## src/rtl/cmp4b_sort_ctrl_if.sv

```systemverilog
// Load/control/read-back bundle for the in-place 4-bit sorter.
// The master side drives requests; the slave side is the sorter itself.
interface cmp4b_sort_ctrl_if #(
    parameter int N = 8
);
    localparam int AW = $clog2(N);

    logic          clr;
    logic          load_valid;
    logic [3:0]    load_data;
    logic          load_ready;
    logic          start;
    logic          busy;
    logic          done;
    logic [AW-1:0] rd_addr;
    logic [3:0]    rd_data;
    logic [AW:0]   count;
    logic [7:0]    swap_count;

    modport master (
        output clr, load_valid, load_data, start, rd_addr,
        input  load_ready, busy, done, rd_data, count, swap_count
    );

    modport slave (
        input  clr, load_valid, load_data, start, rd_addr,
        output load_ready, busy, done, rd_data, count, swap_count
    );
endinterface

```

## src/rtl/cmp4b_sort_ctrl.sv

```systemverilog
// Bubble sorter for up to N 4-bit entries, one cmp4b compare per cycle.
// Loads through a valid/ready port, pulses done when finished, and exposes the buffer.
module cmp4b (
    input  logic [3:0] a,
    input  logic [3:0] b,
    output logic       gt,
    output logic       eq,
    output logic       lt
);
    assign gt = (a > b);
    assign eq = (a == b);
    assign lt = (a < b);
endmodule

module cmp4b_sort_ctrl #(
    parameter int N = 8
) (
    input  logic                 clk,
    input  logic                 rst,
    cmp4b_sort_ctrl_if.slave     bus
);
    localparam int AW = $clog2(N);

    localparam logic [1:0] S_IDLE = 2'd0;
    localparam logic [1:0] S_SORT = 2'd1;
    localparam logic [1:0] S_DONE = 2'd2;

    logic [1:0]    state;
    logic [3:0]    mem [N];
    logic [AW:0]   count;
    logic [AW-1:0] idx;
    logic [AW-1:0] last;
    logic          swapped;
    logic [7:0]    swap_count;

    logic          load_fire;
    logic [AW:0]   n_next;
    logic [AW-1:0] idx_nx;
    logic [3:0]    a_val;
    logic [3:0]    b_val;
    logic          gt;
    logic          eq;
    logic          lt;
    logic          cmp_unused;

    assign bus.load_ready = (state == S_IDLE) && (count < (AW+1)'(N));
    assign bus.busy       = (state != S_IDLE);
    assign bus.done       = (state == S_DONE);
    assign bus.count      = count;
    assign bus.swap_count = swap_count;
    assign bus.rd_data    = (32'(bus.rd_addr) < N) ? mem[bus.rd_addr] : 4'h0;

    // A load accepted alongside start is part of the sort scope.
    assign load_fire = bus.load_valid && bus.load_ready;
    assign n_next    = count + {{AW{1'b0}}, load_fire};

    assign idx_nx = idx + AW'(1);
    assign a_val  = mem[idx];
    assign b_val  = mem[idx_nx];

    cmp4b u_cmp (
        .a  (a_val),
        .b  (b_val),
        .gt (gt),
        .eq (eq),
        .lt (lt)
    );

    // Equal and less-than both leave the pair alone, which keeps the sort stable.
    assign cmp_unused = eq ^ lt;

    always_ff @(posedge clk) begin
        if (rst) begin
            state      <= S_IDLE;
            count      <= '0;
            idx        <= '0;
            last       <= '0;
            swapped    <= 1'b0;
            swap_count <= 8'd0;
            for (int k = 0; k < N; k++) begin
                mem[k] <= 4'h0;
            end
        end else begin
            case (state)
                S_IDLE: begin
                    if (bus.clr) begin
                        count <= '0;
                    end else begin
                        if (load_fire) begin
                            mem[count[AW-1:0]] <= bus.load_data;
                            count              <= n_next;
                        end
                        if (bus.start) begin
                            idx        <= '0;
                            swapped    <= 1'b0;
                            swap_count <= 8'd0;
                            last       <= AW'(n_next - (AW+1)'(1));
                            state      <= (n_next >= (AW+1)'(2)) ? S_SORT : S_DONE;
                        end
                    end
                end

                S_SORT: begin
                    if (gt) begin
                        mem[idx]    <= b_val;
                        mem[idx_nx] <= a_val;
                        swapped     <= 1'b1;
                        if (swap_count != 8'hFF) begin
                            swap_count <= swap_count + 8'd1;
                        end
                    end
                    // The swap seen on the final compare of a pass still counts for that pass.
                    if (idx < last - AW'(1)) begin
                        idx <= idx_nx;
                    end else if (!(swapped || gt) || last == AW'(1)) begin
                        state <= S_DONE;
                    end else begin
                        last    <= last - AW'(1);
                        idx     <= '0;
                        swapped <= 1'b0;
                    end
                end

                S_DONE: begin
                    state <= S_IDLE;
                end

                default: begin
                    state <= S_IDLE;
                end
            endcase
        end
    end
endmodule
```

## src/flat_wrapper.sv

```systemverilog
// flat-port wrapper written by rule: the top's interface ports become plain ports
module cmp4b_sort_ctrl_flat 
#(
    parameter int N = 8
)
  (clk, rst, bus_clr, bus_load_valid, bus_load_data, bus_start, bus_rd_addr, bus_load_ready, bus_busy, bus_done, bus_rd_data, bus_count, bus_swap_count);
  cmp4b_sort_ctrl_if #(.N(N)) bus_i ();
  input  logic clk;
  input  logic rst;
  input wire logic [$bits(bus_i.clr)-1:0] bus_clr;
  input wire logic [$bits(bus_i.load_valid)-1:0] bus_load_valid;
  input wire logic [$bits(bus_i.load_data)-1:0] bus_load_data;
  input wire logic [$bits(bus_i.start)-1:0] bus_start;
  input wire logic [$bits(bus_i.rd_addr)-1:0] bus_rd_addr;
  output wire logic [$bits(bus_i.load_ready)-1:0] bus_load_ready;
  output wire logic [$bits(bus_i.busy)-1:0] bus_busy;
  output wire logic [$bits(bus_i.done)-1:0] bus_done;
  output wire logic [$bits(bus_i.rd_data)-1:0] bus_rd_data;
  output wire logic [$bits(bus_i.count)-1:0] bus_count;
  output wire logic [$bits(bus_i.swap_count)-1:0] bus_swap_count;
  assign bus_i.clr = bus_clr;
  assign bus_i.load_valid = bus_load_valid;
  assign bus_i.load_data = bus_load_data;
  assign bus_i.start = bus_start;
  assign bus_i.rd_addr = bus_rd_addr;
  assign bus_load_ready = bus_i.load_ready;
  assign bus_busy = bus_i.busy;
  assign bus_done = bus_i.done;
  assign bus_rd_data = bus_i.rd_data;
  assign bus_count = bus_i.count;
  assign bus_swap_count = bus_i.swap_count;
  cmp4b_sort_ctrl #(.N(N)) u_core (.clk(clk), .rst(rst), .bus(bus_i));
endmodule
```

## config.mk

```make
export PLATFORM = asap7
export DESIGN_NAME = cmp4b_sort_ctrl_flat
export DESIGN_NICKNAME = d
export VERILOG_FILES = /design/src/rtl/cmp4b_sort_ctrl_if.sv /design/src/rtl/cmp4b_sort_ctrl.sv /design/src/flat_wrapper.sv
export SDC_FILE = /design/constraint.sdc
export NUM_CORES = 1
export LEC_CHECK = 0
export ABC_AREA = 1
export BUFFER_PORTS_ARGS = -buffer_cell BUFx2_ASAP7_75t_R
export CAP_MARGIN = 20
export CORE_ASPECT_RATIO = 1.1
export CORE_MARGIN = 1
export CORE_UTILIZATION = 30
export CORNER = WC
export CTS_BUF_LIST = BUFx4_ASAP7_75t_R BUFx8_ASAP7_75t_R
export DETAILED_ROUTE_END_ITERATION = 10
export PLACE_DENSITY_LB_ADDON = 0.25
export SYNTH_ARGS = -nofsm -noshare
export SYNTH_HDL_FRONTEND = slang
export SYNTH_HIERARCHICAL = 1
export SYNTH_MINIMUM_KEEP_SIZE = 0
export SYNTH_SLANG_ARGS = --single-unit
```

## constraint.sdc

```tcl
# times in ps, capacitances in fF
create_clock -name clk -period 771 [get_ports clk]
set_input_delay 38.55 -clock clk [delete_from_list [all_inputs] [get_ports clk]]
set_output_delay 38.55 -clock clk [all_outputs]
set_load 10 [all_outputs]
```

### Word level (Yosys, flattened, before mapping)

Memories as Yosys holds them, arrays and structs flattened. A register that Yosys moved wholly into a read port is not among the register bits.
Index checks and enable logic that the tools add are counted.
W data, S select, Z words.

| operators by class | value |
|---|---|
| $lt $le $gt $ge | 4 |
| equal/unequal tests | 12 |
| mux-type cells | 51 |
| reduce and logical (&&, ||, !) cells | 18 |
| add/sub/neg operators | 5 |

Operator list:

| cell | number |
|---|---|
| $mux W3 | 13 |
| $mux W8 | 4 |
| $mux W4 | 5 |
| $mux W1 | 19 |
| $pmux W8 S2 | 1 |
| $pmux W3 S2 | 2 |
| $reduce_or A4 Y1 | 3 |
| $mux W2 | 5 |
| $reduce_and A5 Y1 | 2 |
| $add A8 B1 Y8 const B | 1 |
| $ne A2 B2 Y1 const B | 4 |
| $ne A8 B8 Y1 const B | 1 |
| $reduce_and A4 Y1 | 2 |
| $ne A2 B1 Y1 const B | 3 |
| $reduce_bool A2 Y1 | 3 |
| $sub A3 B1 Y3 const B | 2 |
| $add A4 B1 Y4 | 1 |
| $ge A4 B2 Y1 const B | 1 |
| $gt A4 B4 Y1 | 1 |
| $lt A4 B4 Y1 const B | 1 |
| $pmux W2 S2 | 1 |
| $add A3 B1 Y3 const B | 1 |
| $eq A3 B1 Y1 const B | 1 |
| $lt A3 B3 Y1 | 1 |
| other kinds (10) | 12 |

| word-level totals | value |
|---|---|
| output and inout port bits | 19 |
| bits of input ports | 12 |
| memories kept | 1 |
| register bits after elaboration | 21 |
| logic and storage cells | 97 |
| bits in writable memories | 32 |

Memories:

| name | words | width | read ports | clocked after Yosys merged registers in | wr ports | RTL line | RTL |
|---|---|---|---|---|---|---|---|
| u_core.mem | 8 | 4 | 3 | 1 | 8 | cmp4b_sort_ctrl.sv:29 | `logic [3:0] mem [N];` |

### Depth between registers and ports, before layout

| depth | value |
|---|---|
| depth after elaboration | 11 |
| depth in mapped cells | 23 |
| depth with buffers taken out | 21 |

### Cells and area by module

The synthesis kept the hierarchy.

By module, submodules not included:

| module | cells each | seq. area each (um^2) | times used | area an instance (um^2) |
|---|---|---|---|---|
| cmp4b_sort_ctrl | 629 | 16.330 | 1 | 73.352 |
| cmp4b | 23 | 0.000 | 1 | 2.274 |

### Least setup slack after synthesis

Ideal clock, no wire load.

| path | value |
|---|---|
| path type | flip-flop to flip-flop |
| start point | register (tool-made name) |
| end point | memory u_core.mem[4][1] |
| period minus slack after synthesis | 844.8 ps |
| slack | -73.8 ps |
| buffers on the path | 3 |
| stages on the path, launching flop included | 23 |
| arrival time | 814.9 ps |
| library setup time | 29.9 ps |
| data required time | 741.1 ps |
| cells stage by stage | DFFHQNx1 -> BUFx2 -> INVx1 -> BUFx2 -> OA21x2 -> OA21x2 -> OAI21x1 -> NAND2x1 -> XOR2x1 -> NOR2x1 -> INVx1 -> NOR2x2 -> NOR2x2 -> INVx1 -> NOR2x1 -> NAND2x2 -> BUFx6f -> NAND2x1 -> OAI21x1 -> NAND2x1 -> NOR2x1 -> OAI21x1 -> NAND3x1 |

RTL lines:

| item | RTL line |
|---|---|
| to (decl) | cmp4b_sort_ctrl.sv:29 |

==> results.toml <==
[timing]
tightest_slew_ps = 233
fin_crit_sh = 1.03
period_minus_slack_ps = 794
worst_slack_ps = -22.8
grt_setup_unrepaired = "true"
fin_skew_ps = 7.45
relSlewSlack = 0.273
setup_viol = 33
fmax_mhz = 1260
slew_violations = 0
final-hold-violation-count = 0

[clocking]
clk_latency_ps = 91
clock_sinks = 56
clk_pin_slew_worst_paths_ps = 48
root_buffer = "BUFx4"
clk_path_buf_depth = 2
hold_buffers = 0
cts.htree.levels = 2
cts_buffers = 5
cts_tree = "done"

[global_routing]
grt_usage = 0.0726
busiest_layer = "M3"
use_m3 = 0.171
grt_pass1_vias = 5564
grt_first_pass_wirelength_mm = 2.93
gr-usage-m2 = 0.149
grtUsagem4 = 0.0139
overflow = 0
grt_max_degree = 22

[place]
gp_congestion = 0.600
dp_hpwl_mm = 1.56
port_buffers = 30
dp_cells = 832

[cells_and_area]
nNetsFinal = 748
layout_commonest_cell = "AOI21x1"
regArea_sq_um = 16.3
final_util = 0.352
stdcell_count = 859
multi_input_area_sq_um = 54.0
drive_gt1_frac = 0.320
area_growth_syn_to_layout_pct = 15.5
fillers = 1226
antenna_cells = 0
layout_common_cells = "100 x AOI21x1, 80 x NAND2x1, 79 x BUFx2, 73 x INVx1, 56 x DFFHQNx1"

[synthesis]
synth_top_cell_by_area = "DFFHQNx1"
synthTopCellsByArea = "DFFHQNx1 22%, AOI21x1 15%, NAND2x1 10%, OAI21x1 6.9%, NOR2x1 6.1%"
syn_inst = 652
synth_comb_area_leader = "compound AO/OA/AOI/OAI gates"
seq_area_frac_synth = 0.216
syn_area_sq_um = 75.6
synthAdderAreaFrac = 0
synth_top_area_share = 0.216
syn_avg_cell_area_sq_um = 0.116
synth_xor_xnor_area_share = 0.0237
yosys.cell_types.count = 33
synth_compound_area_frac = 0.371
synth_simple_gate_area_share = 0.305
syn_nets = 664
synth-seq-cells = 56
yosysWarnings = 34

[detailed_routing]
final_antenna_net_count = 0
drtIter0Drc = 78
via_count = 5882
dr.pass1.iters = 4
drt-total-wl_mm = 1.89
via_per_inst = 6.85
wl_per_cell_microns = 2.20
drc_errors = 0

[worst_setup_path]
crit_type = "flip-flop to flip-flop"
arrival_ps = 863
worstReg2RegStart = "u_core/idx[1]$_SDFFE_PP0P_"
r2r-end = "u_core/mem[0][3]$_DFFE_PP_"
critPathCapture = "u_core/mem[0][3]$_DFFE_PP_"
critPathRequiredTime_ps = 840
critPathLaunchType = "flip-flop"
worstSetupStartpoint = "u_core/idx[1]$_SDFFE_PP0P_"
critical_path.max_fanout = 5
cp-end-kind = "flip-flop"
ff2ff_path_depth = 21
reg2reg_slack_ps = -23

[pwr]
p_leak_uw = 1.15
power_density_nw_per_um2 = 1890
ir_drop_v = 0.000866

[die]
fp.coreArea_sq_um = 248
num_io_pins = 31
die_h_microns = 18.7
rows = 61
die_x_microns = 17.1
initial_utilization = 0.305
die-area_sq_um = 320

[job]
maxCapViolations = 0

[outcome]
outcome = "finished with violations"
violations = "setup timing"

[hold_path]
hold_class = "input pin to flip-flop"
power by group:
| part | switching (uW) | leakage (uW) | internal, uW |
|---|---|---|---|
| Clock | 22.9 | 0.0133 | 13.6 |
| Sequential | 2.07 | 0.142 | 69.7 |
| Combinational | 35.2 | 0.995 | 20.7 |
stage by stage:
step           power [uW]  TNS, ps  area [sq um]  hold WS [ps]  worst slack [ps]
5_1_grt               170    -1487          87.3          24.9             -46.7
4_1_cts               164     -979          86.2          23.5             -34.7
3_5_place_dp          128    -1202          83.5          84.5             -42.9
6_report              165     -563          87.3          24.0             -22.8
2_1_floorplan         120     -322          75.9          79.6             -14.8
3_3_place_gp          127    -1084          83.5          83.5             -40.1
cell type report:
cell class                      count  area share
Multi-Input combinational cell    484       0.619
Sequential cell                    56       0.187
Timing Repair Buffer              104      0.0986
Inverter                           85      0.0457
Tap cell                          122      0.0407
Clock buffer                        7     0.00818
Clock inverter                      1     0.00117
metal layers:
layer	vias to the layer above	wire length, microns
M4	29	106
M1	2322	-
M2	3259	706
M6	0	0
M7	-	0
M3	272	1050
M5	0	27
sequential cells by signal, summed over array words and instances, names as in the netlist, named ones only:
| register | flops |
|---|---|
| u_core/state | 2 |
| u_core/bus.swap_count | 8 |
| u_core/mem | 32 |
| u_core/last | 3 |
| u_core/bus.count | 4 |
| u_core/idx | 3 |
| u_core/swapped | 1 |
kinds of logic (layout without fill, tap and decap cells):
group | count (synthesis) | in the layout
buffers and inverters | 112 | 197
AO/OA/AOI/OAI | 252 | 252
XOR/XNOR | 11 | 11
AND/OR/NAND/NOR | 221 | 221
flip-flops | 56 | 56
how the worst min path moves through the flow:
| stage | start | endpoint | slack, ps | cells past startpoint |
|---|---|---|---|---|
| 2_1_floorplan | u_core/swapped$_SDFFE_PP0P_ | u_core/swapped$_SDFFE_PP0P_ | 80 | 1 |
| 3_3_place_gp | u_core/swapped$_SDFFE_PP0P_ | u_core/swapped$_SDFFE_PP0P_ | 84 | 1 |
| 3_5_place_dp | u_core/swapped$_SDFFE_PP0P_ | u_core/swapped$_SDFFE_PP0P_ | 84 | 1 |
| 4_1_cts | rst | u_core/state[0]$_SDFFE_PP0P_ | 24 | 2 |
| 5_1_grt | bus_load_data[1] | u_core/mem[5][1]$_DFFE_PP_ | 25 | 4 |
| 6_report | rst | u_core/state[0]$_SDFFE_PP0P_ | 24 | 2 |
synthesized netlist by cell type:
cell	number
OAI21x1	45
NOR2x1	53
INVx2	4
BUFx6f	2
NOR2x2	4
AOI211x1	1
DFFHQNx1	56
NAND2x1	87
NOR3x1	5
OA211x2	1
BUFx12f	2
AND2x4	1
AO32x1	2
INVx1	79
NAND2x2	26
BUFx5	1
INVx3	1
OR2x2	1
BUFx2	20
AO21x1	45
AND2x2	9
OA21x2	41
XNOR2x2	1
OR3x1	10
AND3x1	4
AOI22x1	13
XOR2x1	2
AOI21x1	100
INVx5	1
NAND3x1	21
OAI22x1	4
XOR2x2	8
BUFx3	2
worst max-delay path, cell delays in order, from the launching register on:
cell	delay [ps]
DFFHQNx1	115
NOR2x2	31
XOR2x2	74
BUFx6f	36
AOI21x1	14
NOR2x1	21
INVx1	23
XOR2x1	42
NOR2x1	33
INVx2	21
NOR2x2	21
NOR2x2	19
INVx2	19
NOR2x2	22
NAND2x2	42
BUFx3	42
NAND2x2	13
OAI21x1	28
NOR2x1	45
AOI21x1	50
NAND2x1	36
NAND2x2	20
repair_timing:
action,4_1_cts,5_1_grt
pin swaps,61,42
setup buffers,7,11
gates cloned,1,0
gates resized for setup,25,8
setup endpoints to repair,32,35
No activity file was read; power rests on OpenSTA's default activity.
